===== config.mk =====
export PLATFORM = asap7
export DESIGN_NAME = rs_flag_bank_ctrl
export DESIGN_NICKNAME = d
export VERILOG_FILES = /design/src/rtl/rs_ctrl_pkg.sv /design/src/rtl/rr_arb2.sv /design/src/rtl/rs_flag_bank_ctrl.sv
export SDC_FILE = /design/constraint.sdc
export NUM_CORES = 1
export LEC_CHECK = 0
export ABC_AREA = 1
export BUFFER_PORTS_ARGS = -buffer_cell BUFx2_ASAP7_75t_R
export CAP_MARGIN = 20
export CORE_UTILIZATION = 26
export CORNER = TC
export DETAILED_ROUTE_END_ITERATION = 8
export GPL_TIMING_DRIVEN = 0
export PLACE_DENSITY_LB_ADDON = 0.3
export SYNTH_ARGS = -nofsm -noshare
export SYNTH_HDL_FRONTEND = slang
export SYNTH_SLANG_ARGS = --single-unit
export TNS_END_PERCENT = 100

===== constraint.sdc =====
# times in ps, capacitances in fF
create_clock -name clk -period 210 [get_ports clk]
set_input_delay 10.5 -clock clk [delete_from_list [all_inputs] [get_ports clk]]
set_output_delay 10.5 -clock clk [all_outputs]
set_load 5 [all_outputs]

===== src/rtl/rs_ctrl_pkg.sv =====
// Shared types and constants for the RS flag bank controller:
// the FSM state encoding, the operation codes and the default bank size.
package rs_ctrl_pkg;

    typedef enum logic [1:0] {
        ST_INIT  = 2'd0,
        ST_IDLE  = 2'd1,
        ST_DRIVE = 2'd2,
        ST_ACK   = 2'd3
    } state_t;

    localparam logic OP_SET      = 1'b1;
    localparam logic OP_RST      = 1'b0;
    localparam int   N_FLAGS_DEF = 4;

endpackage


===== src/rtl/rr_arb2.sv =====
// Two-input round-robin arbiter. The grant is one-hot. After each accepted
// grant, the registered pointer moves to the requester that did not win.
module rr_arb2 (
    input  logic       clk,
    input  logic       rst,
    input  logic [1:0] i_req,
    input  logic       i_advance,
    output logic [1:0] o_grant
);

    logic r_ptr;

    always_comb begin
        o_grant = 2'b00;
        case (i_req)
            2'b01:   o_grant = 2'b01;
            2'b10:   o_grant = 2'b10;
            2'b11:   o_grant = r_ptr ? 2'b10 : 2'b01;
            default: o_grant = 2'b00;
        endcase
    end

    // A win by A hands priority to B (pointer 1), and a win by B hands it back to A.
    always_ff @(posedge clk) begin
        if (rst) begin
            r_ptr <= 1'b0;
        end else if (i_advance && (|o_grant)) begin
            r_ptr <= o_grant[0];
        end
    end

endmodule


===== src/rtl/rs_flag_bank_ctrl.sv =====
// Controller for an external RS flag bank. It arbitrates between two requesters,
// drives one active-low strobe per operation and keeps a shadow copy of the bank.
module rs_flag_bank_ctrl
    import rs_ctrl_pkg::*;
#(
    parameter int N_FLAGS = N_FLAGS_DEF,
    parameter int IDX_W   = 2
) (
    input  logic               clk,
    input  logic               rst,
    input  logic               req_a,
    input  logic               op_a,
    input  logic [IDX_W-1:0]   idx_a,
    output logic               ack_a,
    input  logic               req_b,
    input  logic               op_b,
    input  logic [IDX_W-1:0]   idx_b,
    output logic               ack_b,
    output logic [N_FLAGS-1:0] s_n,
    output logic [N_FLAGS-1:0] r_n,
    output logic [N_FLAGS-1:0] q,
    output logic               busy
);

    state_t             r_state;
    state_t             w_state_next;
    logic               r_op;
    logic [IDX_W-1:0]   r_idx;
    logic               r_win;
    logic [N_FLAGS-1:0] r_q;
    logic [1:0]         w_grant;
    logic               w_advance;
    logic [N_FLAGS-1:0] w_hit;

    rr_arb2 u_arb (
        .clk       (clk),
        .rst       (rst),
        .i_req     ({req_b, req_a}),
        .i_advance (w_advance),
        .o_grant   (w_grant)
    );

    always_comb begin
        w_state_next = r_state;
        w_advance    = 1'b0;
        case (r_state)
            ST_INIT:  w_state_next = ST_IDLE;
            ST_IDLE: begin
                if (|w_grant) begin
                    w_state_next = ST_DRIVE;
                    w_advance    = 1'b1;
                end
            end
            ST_DRIVE: w_state_next = ST_ACK;
            ST_ACK:   w_state_next = ST_IDLE;
            default:  w_state_next = ST_INIT;
        endcase
    end

    always_ff @(posedge clk) begin
        if (rst) begin
            r_state <= ST_INIT;
            r_op    <= OP_RST;
            r_idx   <= '0;
            r_win   <= 1'b0;
        end else begin
            r_state <= w_state_next;
            if (w_advance) begin
                r_win <= w_grant[1];
                r_op  <= w_grant[1] ? op_b : op_a;
                r_idx <= w_grant[1] ? idx_b : idx_a;
            end
        end
    end

    // An index outside the bank matches no bit, so it produces no strobe and leaves q unchanged.
    // Strobes are decoded from registered state and index only. The rst term holds
    // the bank in hold while reset is asserted.
    genvar gi;
    generate
        for (gi = 0; gi < N_FLAGS; gi++) begin : g_flag
            assign w_hit[gi] = (r_state == ST_DRIVE) && (r_idx == IDX_W'(gi));
            assign s_n[gi]   = ~(w_hit[gi] && (r_op == OP_SET) && !rst);
            assign r_n[gi]   = ~(((w_hit[gi] && (r_op == OP_RST)) || (r_state == ST_INIT)) && !rst);

            always_ff @(posedge clk) begin
                if (rst) begin
                    r_q[gi] <= 1'b0;
                end else if (w_hit[gi]) begin
                    r_q[gi] <= r_op;
                end
            end
        end
    endgenerate

    assign q     = r_q;
    assign ack_a = (r_state == ST_ACK) && !r_win && !rst;
    assign ack_b = (r_state == ST_ACK) && r_win && !rst;
    assign busy  = (r_state != ST_IDLE) || rst;

endmodule

; Word-level counts from Yosys, hierarchy flattened
; Index checks and enable logic that the tools add are counted.
; Widths: inputs -> output; s select.
[word_totals]
ff_bits = 11
word_cells = 73
input_bits = 10
output_inout_bits = 15
[classes]
bitwise = 9
eq_ne = 11
muxes = 8
n_reduce_logical = 36
[ops]
columns = op, n
row1 = $logic_and 1x1->1, 25
row2 = $eq 2x2->1 const B, 6
row3 = $pmux 2 s3, 2
row4 = $not 1->1, 9
row5 = $eq 2x1->1 const B, 3
row6 = $mux 2, 3
row7 = $logic_or 1x1->1, 5
row8 = $logic_not 2->1, 2
row9 = $reduce_or 2->1, 2
row10 = $mux 1, 3
row11 = $logic_not 1->1, 2
row12 = $ne 2x1->1 const B, 1
row13 = $ne 2x2->1 const B, 1

; Longest topological paths before layout
; Gate-level depths: netlist of run 1.
[depth]
depth_word = 6
mapped_depth = 6
mapped_depth_nobuf = 5

; Hierarchy
; From an unflattened synthesis of run 1, not the netlist that was laid out.
[hier_totals]
cells_unflattened = 109
area_unflattened_um2 = 12.860
[by_module_without_submodules]
columns = module, instances, area_per_inst_um2, cells_per_inst, seq_area_each_um2
row1 = rs_flag_bank_ctrl, 1, 11.737, 98, 2.916
row2 = rr_arb2, 1, 1.123, 11, 0.292

; Least setup slack after synthesis of run 1
; Ideal clock, no wire load.
[synth_timing]
path_type = reg2out
start = register r_state[1]
end = output port r_n[1]
path_buffers = 0
path_stages_with_launch = 5
t_required_ps = 199.5
arrival_ps = 184.7
setup_slack_ps = 14.8
path_cell_list = DFFHQNx1 -> INVx3 -> NAND2x1 -> NOR3x1 -> OAI21x1
[synth_via]
elab_chain_len = 6
word_cells_on_any_way = 7
classes_between = 1 x eq/ne / 1 x bitwise / 5 x reduce/logical
[synth_lines]
columns = item, line
row1 = from (decl), rs_flag_bank_ctrl.sv:25  ; state_t r_state;
row2 = from (signal assigned), rs_flag_bank_ctrl.sv:67  ; r_state <= w_state_next;
row3 = $eq 2x2->1, rs_flag_bank_ctrl.sv:82  ; assign w_hit[gi] = (r_state == ST_DRIVE) && (r_idx == IDX_W'(gi));
row4 = $logic_and 1x1->1, rs_flag_bank_ctrl.sv:82
row5 = $logic_and 1x1->1, rs_flag_bank_ctrl.sv:84  ; assign r_n[gi] = ~(((w_hit[gi] && (r_op == OP_RST)) || (r_state == ST_INIT)) && !rst);
row6 = $logic_or 1x1->1 (*), rs_flag_bank_ctrl.sv:84
row7 = $logic_and 1x1->1 (*), rs_flag_bank_ctrl.sv:84
row8 = $not 1->1 (*), rs_flag_bank_ctrl.sv:84
row9 = to (decl), rs_flag_bank_ctrl.sv:20  ; output logic [N_FLAGS-1:0] r_n,
; Every way passes the cells marked *; elsewhere a longest branch is shown, timed or not.

; Worst setup path after layout of run 1
[layout_timing]
start = register r_state[1]
end = output port r_n[0]
; Same word-level chain as after synthesis.

==> impl_metrics.tcl, run 1 <==
set metrics [dict create \
    worst_ep_arrival_time_ps 217 \
    htree_levels 1 \
    period_minus_slack_ps 227 \
    postSynthCellCount 89 \
    grt_first_pass_wirelength_um 360 \
    grt_pass1_vias 863 \
    setup_viol 11 \
    wirelength_um 217 \
    drv_cap 0 \
    yosysTopAreaCell "DFFHQNx1" \
    final_common_cell "BUFx3" \
    outcome "complete, but fails checks" \
    dieWidth_um 8.36 \
    mostFrequentLayoutCells "BUFx3, BUFx2, INVx1" \
    area_delta_synth_final_pct 56.9 \
    finalPower_uw 175 \
    vdd_drop_max_mv 2.68 \
    critical_path_class "flip-flop to output port" \
    track_usage 0.0418 \
    design_area_um2 16.5 \
    r2r-start "r_state[1]$_SDFFE_PP0P_" \
    place_ws_ps -7.68 \
    die_h_um 8.36 \
    io_pins 25 \
    relSlewSlack 0.831 \
    vias 892 \
    crit_end "r_n[0]" \
    slew_violations 0 \
    post-route-period-util 1.08 \
    max_slew.worst_pin.slew_ps 54.1 \
    syn-cell-area_um2 10.5 \
    ant_nets 0 \
    dp_hpwl_um 161 \
    num-nets-final 150 \
    drtIter0Drc 0 \
    worstSetupStartpoint "r_state[1]$_SDFFE_PP0P_" \
    rows 23 \
    yosysWarnings 1 \
    firstDrtPassIters 1 \
    setup_slack_ps -17.1 \
    grt_max_degree 11 \
    path_max_fanout 3 \
    ys_seq_area_frac 0.305 \
    die_area_um2 69.9 \
    rr_endpoint "r_idx[0]$_SDFFE_PP0P_" \
    core_um2 39.2 \
    drc 0 \
    fmax_mhz 4400 \
    root_buffer "BUFx2" \
    final_hold_viol_count 0 \
    cts_made_buffers 3 \
    synth-seq-cells 11 \
    antenna_cells 0 \
    vias_per_cell 4.82 \
    violations "setup timing" \
    port-buffer-count 23 \
    end_kind "output port" \
    synth.avg_cell_area_um2 0.118 \
    cts_sinks 11 \
    powerDensity_nw_per_um2 10600 \
    crit_required_ps 200 \
    synth_area_leaders "DFFHQNx1, NAND2x1, NOR3x1" \
    wl_per_cell_um 1.17 \
    synth_fp_nets 99 \
    insertion_delay_ps 40 \
    skew_ps 2.71 \
    r2r_cells 6 \
    rsz0062_at_grt "true" \
    synth_top_area_share 0.305 \
    synth_cell_types 20 \
    drive_gt1_frac 0.504 \
    clkTransAtPathRegs_ps 22 \
    min-delay-path-class "input port to flip-flop" \
    utilization 0.421 \
    start_kind "flip-flop" \
    finalWeightedCongestion 0.470 \
    placed_cell_area_um2 13.5 \
    p_leak_nw 15.7 \
    cts_tree "built" \
    nFillCells 208 \
    initial_core_util 0.268 \
    overflow 0 \
    rrSetupSlack_ps 13 \
    cts_max_path_buffers 2 \
]
-- what timing repair did --
item                       in CTS  in global routing
gates resized for setup        15                  5
hold buffers                    5                  0
pin swaps                       5                  6
setup endpoints to repair      11                 11
setup buffers                  13                  4
hold endpoints to repair        4                  0
cloned                          1                  0
-- per-stage QoR --
stage / TNS (ps) / hold slack, ps / instances
after floorplan: 0 / 12.1 / 89
after global placement: -16.0 / 37.0 / 158
after detailed placement: -15.2 / 37.5 / 158
after CTS: -125 / 2.84 / 181
after global routing: -221 / 3.31 / 185
final: -135 / 3.28 / 185
-- cell usage after synthesis (all sizes together) --
cell type  count
INV           18
NAND2         13
DFFHQN        11
NOR2           9
OAI21          8
NOR3           7
OA21           6
OR4            4
AO21           3
AND3           2
AND4           2
BUF            2
NAND3          2
AND2           1
AOI21          1
-- layout make-up --
type / instances / area (um2) / area share
Buffer: 2 / 0.219 / 0.0132
Tap cell: 46 / 1.34 / 0.0812
Multi-Input combinational cell: 59 / 6.79 / 0.411
Timing Repair Buffer: 45 / 3.81 / 0.230
Clock buffer: 4 / 0.292 / 0.0177
Sequential cell: 11 / 3.21 / 0.194
Inverter: 18 / 0.860 / 0.0521
-- where the power goes --
part / total (mW) / switching (mW) / internal, mW
registers: 0.0696 / 0.00247 / 0.0671
clock network: 0.0402 / 0.0209 / 0.0193
logic: 0.0648 / 0.0368 / 0.0280
total: 0.175 / 0.0602 / 0.114
-- per-layer routing --
layer	part of all wire	wire length, um	GRT usage	vias to the layer above
M1	-	-	-	388
M2	0.43	93	0.0882	454
M3	0.44	96	0.0750	40
M4	0.10	22	0.0266	10
M5	0.028	6	0.0172	0
M6	0	0	0	0
M7	0	0	0	-
-- registers in the layout, indices dropped and copies added (netlist names) --
signal / count
r_state: 2
r_win: 1
r_idx: 2
u_arb.r_ptr: 1
r_op: 1
q: 4
-- kinds of logic (layout without fill, tap and decap cells) --
family	after synthesis	count (layout)	share of synthesized area
AND/OR/NAND/NOR	40	41	0.409
buffers and inverters	20	69	0.102
AO/OA/AOI/OAI	18	18	0.184
flip-flops	11	11	0.305
-- critical path: stages (launching register included) --
cell and delay (ps):
DFFHQNx1 65, BUFx3 29, NOR2x2 14, AND3x4 31, OAI21x1 9, BUFx3 26
-- how the worst min path moves through the flow --
stage	start	depth (start not counted)	endpoint
2_1_floorplan	rst	1	r_state[0]$_SDFFE_PP0P_
3_3_place_gp	rst	2	r_state[0]$_SDFFE_PP0P_
3_5_place_dp	rst	2	r_state[0]$_SDFFE_PP0P_
4_1_cts	req_b	4	r_op$_SDFFE_PP0P_
5_1_grt	req_b	4	r_op$_SDFFE_PP0P_
6_report	req_b	4	r_op$_SDFFE_PP0P_
(Power assumes the default switching activity.)
==> run 2, diff against run 1 <==
--- a/config.mk
+++ b/config.mk
@@ -11,9 +11,11 @@
 export CORE_UTILIZATION = 26
 export CORNER = TC
 export DETAILED_ROUTE_END_ITERATION = 8
-export GPL_TIMING_DRIVEN = 0
+export HOLD_SLACK_MARGIN = 5.0
 export PLACE_DENSITY_LB_ADDON = 0.3
 export SYNTH_ARGS = -nofsm -noshare
 export SYNTH_HDL_FRONTEND = slang
+export SYNTH_HIERARCHICAL = 1
+export SYNTH_MINIMUM_KEEP_SIZE = 0
 export SYNTH_SLANG_ARGS = --single-unit
 export TNS_END_PERCENT = 100
==> impl_metrics.tcl, run 2 <==
set metrics [dict create \
    yosysMostFrequentCell "INVx1" \
    grt_max_degree 9 \
    setup_viol 11 \
    drv_cap 0 \
    synth-compound-area-share 0.215 \
    worstSetupStartpoint "r_idx[1]$_SDFFE_PP0P_" \
    die_area_um2 81.6 \
    crit_end "r_n[1]" \
    postSynthCellCount 109 \
    synth_top_area_share 0.249 \
    synthAdderAreaFrac 0 \
    htree_levels 1 \
    synth_xor_area_frac 0 \
    synth_simple_gate_area_frac 0.391 \
    m2_length_um 106 \
    critPathTopFamily "flip-flops" \
    port-buffer-count 24 \
    final_common_cell "BUFx3" \
    r2r-start "u_arb/r_ptr$_SDFFE_PP0P_" \
    overflow 0 \
    powerDensity_nw_per_um2 10400 \
    wl_m3_um 115 \
    ant_nets 0 \
    initial_core_util 0.274 \
    synth_area_leaders "DFFHQNx1, OAI21x1, NAND2x1" \
    dp_hpwl_um 200 \
    vias 1033 \
    design_area_um2 19.3 \
    clkPwrFrac 0.199 \
    yosys-top-cells-count "INVx1, OAI21x1, NAND2x1" \
    path_max_fanout 5 \
    die_h_um 9.03 \
    crit_cells 5 \
    cts_max_path_buffers 2 \
    setup_slack_ps -23.3 \
    drive_gt1_frac 0.564 \
    combPwrFrac 0.437 \
    post-route-period-util 1.11 \
    rrSetupSlack_ps -1 \
    rsz0062_at_grt "true" \
    track_usage 0.0426 \
    max_slew.worst_pin.slew_ps 54.7 \
    vias_per_cell 4.80 \
    start_kind "flip-flop" \
    worst_ep_arrival_time_ps 223 \
    critPathBufInv 2 \
    grt_first_pass_wirelength_um 430 \
    synthArstFlopShare 0 \
    p_seq_frac 0.364 \
    synth-seq-cells 11 \
    switching_power_uw 75.2 \
    relSlewSlack 0.829 \
    largest_register_ffs 4 \
    core_um2 47.0 \
    p_leak_nw 18.3 \
    cp_slowest_cell "DFFHQNx2" \
    period_minus_slack_ps 233 \
    rows 25 \
    cts_made_buffers 3 \
    yosys_most_used_dff "DFFHQNx1" \
    ys_seq_area_frac 0.249 \
    wl_m4_um 24 \
    swShare 0.375 \
    skew_ps 2.34 \
    wirelength_um 250 \
    finalWeightedCongestion 0.496 \
    end_kind "output port" \
    violations "setup timing" \
    synth_fp_nets 119 \
    crit_required_ps 200 \
    vdd_drop_max_mv 1.85 \
    rr_endpoint "u_arb/r_ptr$_SDFFE_PP0P_" \
    critical_path_class "flip-flop to output port" \
    cts_sinks 11 \
    cts_tree "built" \
    dpl.cell_count 189 \
    cp_cell_sequence "BUFx3, NAND2x2, NOR3x1, OAI21x1, BUFx3" \
    num-nets-final 176 \
    final_hold_viol_count 0 \
    root_buffer "BUFx2" \
    fin_setup_tns_ps -160 \
    fin_cells 215 \
    antenna_cells 0 \
    insertion_delay_ps 40 \
    dieWidth_um 9.03 \
    io_pins 25 \
    cp_common_cell "BUFx3" \
    placed_cell_area_um2 16.3 \
    drtIter0Drc 7 \
    fmax_mhz 4290 \
    slew_violations 0 \
    yosysTopAreaCell "DFFHQNx1" \
    yosysWarnings 33 \
    nFillCells 254 \
    clkTransAtPathRegs_ps 21 \
    outcome "complete, but fails checks" \
    drc 0 \
    wl_per_cell_um 1.16 \
    synth_cell_types 21 \
    area_delta_synth_final_pct 50.3 \
    grt_pass1_vias 1014 \
    p_int_uw 126 \
    mostFrequentLayoutCells "BUFx3, BUFx2, OAI21x1" \
    r2r_cells 10 \
    syn-cell-area_um2 12.9 \
    synth.avg_cell_area_um2 0.118 \
    min-delay-path-class "input port to flip-flop" \
    max_stage_delay_ps 80 \
    firstDrtPassIters 3 \
    synth_comb_area_leader "simple AND/OR/NAND/NOR gates" \
]
[run 2: timing repair]
action                                  CTS  global route
gates resized for setup                  17            10
setup buffers                            11             5
pin swaps                                 7             7
hold endpoints to repair                  5             0
endpoints found under the setup margin   11            15
cloned                                    1             0
hold buffers                              5             0
[run 2: worst min path at each step]
| stage | from | to | slack [ps] | cells past startpoint |
|---|---|---|---|---|
| 3_5_place_dp | rst | r_state[1]$_SDFFE_PP0P_ | 34 | 2 |
| 6_report | idx_b[0] | r_idx[0]$_SDFFE_PP0P_ | 5 | 5 |
| 3_3_place_gp | rst | r_state[1]$_SDFFE_PP0P_ | 33 | 2 |
| 4_1_cts | idx_b[0] | r_idx[0]$_SDFFE_PP0P_ | 6 | 5 |
| 2_1_floorplan | rst | u_arb/r_ptr$_SDFFE_PP0P_ | 19 | 3 |
| 5_1_grt | idx_b[0] | r_idx[0]$_SDFFE_PP0P_ | 6 | 5 |
[run 2: tightest hold or removal path, cell delays in order]
cell and delay (ps):
BUFx2 15, NAND2x1 10, OAI21x1 10, NOR2x2 9, NOR2x2 8
[run 2: cell families after synthesis]
group,Yosys count
flip-flops,11
buffers and inverters,28
AO/OA/AOI/OAI,24
AND/OR/NAND/NOR,46
[run 2: cell type report]
cell class	instances	area, um2	share of cell area
clock buffers	4	0.292	0.0151
repair buffers	57	4.86	0.251
well taps	50	1.46	0.0754
inverters	22	1.12	0.0581
multi-input cells	71	8.35	0.432
flip-flops and latches	11	3.25	0.168
[run 2: through the flow]
stage               hold slack (ps)  total power [mW]  setup slack [ps]   util
floorplan                      19.4             0.129             -25.0      -
global placement               33.1             0.140            -0.188  0.347
detailed placement             33.6             0.141             -6.04  0.347
CTS                            6.07             0.195             -22.3  0.395
global route                   6.03             0.208             -31.5  0.411
finish                         4.96             0.201             -23.3  0.411
[run 2: metal layers]
layer | share of wire | up-vias | GRT usage
M1 | - | 455 | -
M2 | 0.42 | 531 | 0.0930
M3 | 0.46 | 41 | 0.0823
M4 | 0.096 | 6 | 0.0224
M5 | 0.016 | 0 | 0.00927
M6 | 0 | 0 | 0
M7 | 0 | - | 0
[run 2: power by group through the flow]
stage	sequential [mW]	combinational, mW	clock (mW)
global route	0.0733	0.0917	0.0430
CTS	0.0730	0.0810	0.0411
floorplan	0.0729	0.0556	0
global placement	0.0737	0.0667	0
finish	0.0731	0.0876	0.0400
detailed placement	0.0738	0.0674	0
==> run 3, diff against run 2 <==
--- a/config.mk
+++ b/config.mk
@@ -13,6 +13,7 @@
 export DETAILED_ROUTE_END_ITERATION = 8
 export HOLD_SLACK_MARGIN = 5.0
 export PLACE_DENSITY_LB_ADDON = 0.3
+export REMOVE_ABC_BUFFERS = 1
 export SYNTH_ARGS = -nofsm -noshare
 export SYNTH_HDL_FRONTEND = slang
 export SYNTH_HIERARCHICAL = 1
==> impl_metrics.tcl, run 3 (synthesis results as in run 2) <==
set metrics [dict create \
    rrSetupSlack_ps -2 \
    critical_path_class "flip-flop to output port" \
    cts_made_buffers 3 \
    utilization 0.425 \
    seq_area_um2 3.25 \
    rsz0062_at_grt "true" \
    dieWidth_um 9.03 \
    vias 1057 \
    cp_slowest_cell "DFFHQNx2" \
    period_minus_slack_ps 231 \
    placed_cell_area_um2 16.3 \
    crit_cells 5 \
    worst_ep_arrival_time_ps 221 \
    rr_endpoint "u_arb/r_ptr$_SDFFE_PP0P_" \
    rows 25 \
    grt_first_pass_wirelength_um 439 \
    drc 0 \
    wirelength_um 262 \
    relSlewSlack 0.799 \
    crit_required_ps 200 \
    min-delay-path-class "input port to flip-flop" \
    end_kind "output port" \
    multi_input_area_um2 8.30 \
    fmax_mhz 4330 \
    dpl.cell_count 189 \
    p_leak_nw 19.8 \
    die_area_um2 81.6 \
    critPathBufInv 2 \
    cts_tree "built" \
    powerDensity_nw_per_um2 11200 \
    r2r-start "u_arb/r_ptr$_SDFFE_PP0P_" \
    cp_cell_sequence "BUFx3, NAND2x2, NOR3x1, OAI21x1, BUFx3" \
    vias_per_cell 4.83 \
    die_h_um 9.03 \
    critPathTopFamily "flip-flops" \
    ant_nets 0 \
    drv_cap 0 \
    worstHoldPathCells 5 \
    io_pins 25 \
    track_usage 0.0430 \
    grt_pass1_vias 1047 \
    drive_gt1_frac 0.574 \
    insertion_delay_ps 41 \
    area_delta_synth_final_pct 55.3 \
    r2r_cells 10 \
    place_ws_ps -6.10 \
    max_slew.worst_pin.slew_ps 64.3 \
    final_hold_viol_count 0 \
    overflow 0 \
    grt_max_degree 12 \
    hp-start "idx_a[1]" \
    vdd_drop_max_mv 2.56 \
    initial_core_util 0.274 \
    cp_common_cell "BUFx3" \
    num-nets-final 180 \
    firstDrtPassIters 2 \
    setup_slack_ps -21.2 \
    nFillCells 247 \
    start_kind "flip-flop" \
    final_common_cell "BUFx3" \
    mostFrequentLayoutCells "BUFx3, BUFx2, OAI21x1" \
    port-buffer-count 24 \
    setup_viol 11 \
    max_stage_delay_ps 75 \
    drtIter0Drc 12 \
    post-route-period-util 1.10 \
    cts_sinks 11 \
    antenna_cells 0 \
    finalWeightedCongestion 0.490 \
    slew_violations 0 \
    cts_max_path_buffers 2 \
    wl_per_cell_um 1.20 \
    core_um2 47.0 \
    violations "setup timing" \
    path_max_fanout 5 \
    skew_ps 2.48 \
    root_buffer "BUFx2" \
    fin_cells 219 \
    largest_register_ffs 4 \
    dp_hpwl_um 196 \
    hold_end "r_idx[1]$_SDFFE_PP0P_" \
    htree_levels 1 \
    design_area_um2 20.0 \
    clkTransAtPathRegs_ps 23 \
    outcome "complete, but fails checks" \
]
==> run 3: power breakdown <==
part	leakage [nW]	internal, mW	switching, mW
combinational	16.7	0.0435	0.0516
clock	0.512	0.0345	0.0230
sequential	2.61	0.0672	0.00462
==> run 3: area by class of cell <==
cell class	count	area share
Clock buffer	4	0.0212
Tap cell	50	0.0730
Inverter	22	0.0577
Sequential cell	11	0.163
Multi-Input combinational cell	71	0.415
Timing Repair Buffer	61	0.270
==> run 3: repair_timing <==
item                                    4_1_cts  5_1_grt
gates cloned                                  1        0
hold endpoints to repair                      0        1
gates resized for setup                      17       16
setup buffers                                15        9
endpoints found under the setup margin       11       15
pin swaps                                     5       10
hold buffers                                  0        1
==> run 3: metal layers <==
| layer | routed length (um) | up-vias | GRT usage |
|---|---|---|---|
| M7 | 0 | - | 0 |
| M5 | 4 | 0 | 0.00818 |
| M2 | 105 | 536 | 0.0875 |
| M4 | 27 | 9 | 0.0276 |
| M3 | 125 | 49 | 0.0855 |
| M1 | - | 463 | - |
| M6 | 0 | 0 | 0 |
==> run 3: worst min-delay path, stage by stage <==
cell	delay [ps]
BUFx2	15
INVx1	8
OAI21x1	12
NOR2x2	11
NOR2x2	9
==> run 3: worst max-delay path by stage <==
stage | to | start
2_1_floorplan | u_arb/r_ptr$_SDFFE_PP0P_ | u_arb/r_ptr$_SDFFE_PP0P_
3_5_place_dp | u_arb/r_ptr$_SDFFE_PP0P_ | u_arb/r_ptr$_SDFFE_PP0P_
4_1_cts | s_n[3] | r_idx[1]$_SDFFE_PP0P_
5_1_grt | r_n[0] | r_idx[0]$_SDFFE_PP0P_
6_report | r_n[0] | r_idx[0]$_SDFFE_PP0P_
3_3_place_gp | u_arb/r_ptr$_SDFFE_PP0P_ | u_arb/r_ptr$_SDFFE_PP0P_
==> run 3: per-stage QoR <==
step                total power [mW]  hold slack [ps]  TNS (ps)
global route                   0.232             5.60      -263
floorplan                      0.121             5.21     -39.0
finish                         0.224             6.70      -166
global placement               0.140             53.8         0
detailed placement             0.141             53.9     -6.10
CTS                            0.212             5.75      -196
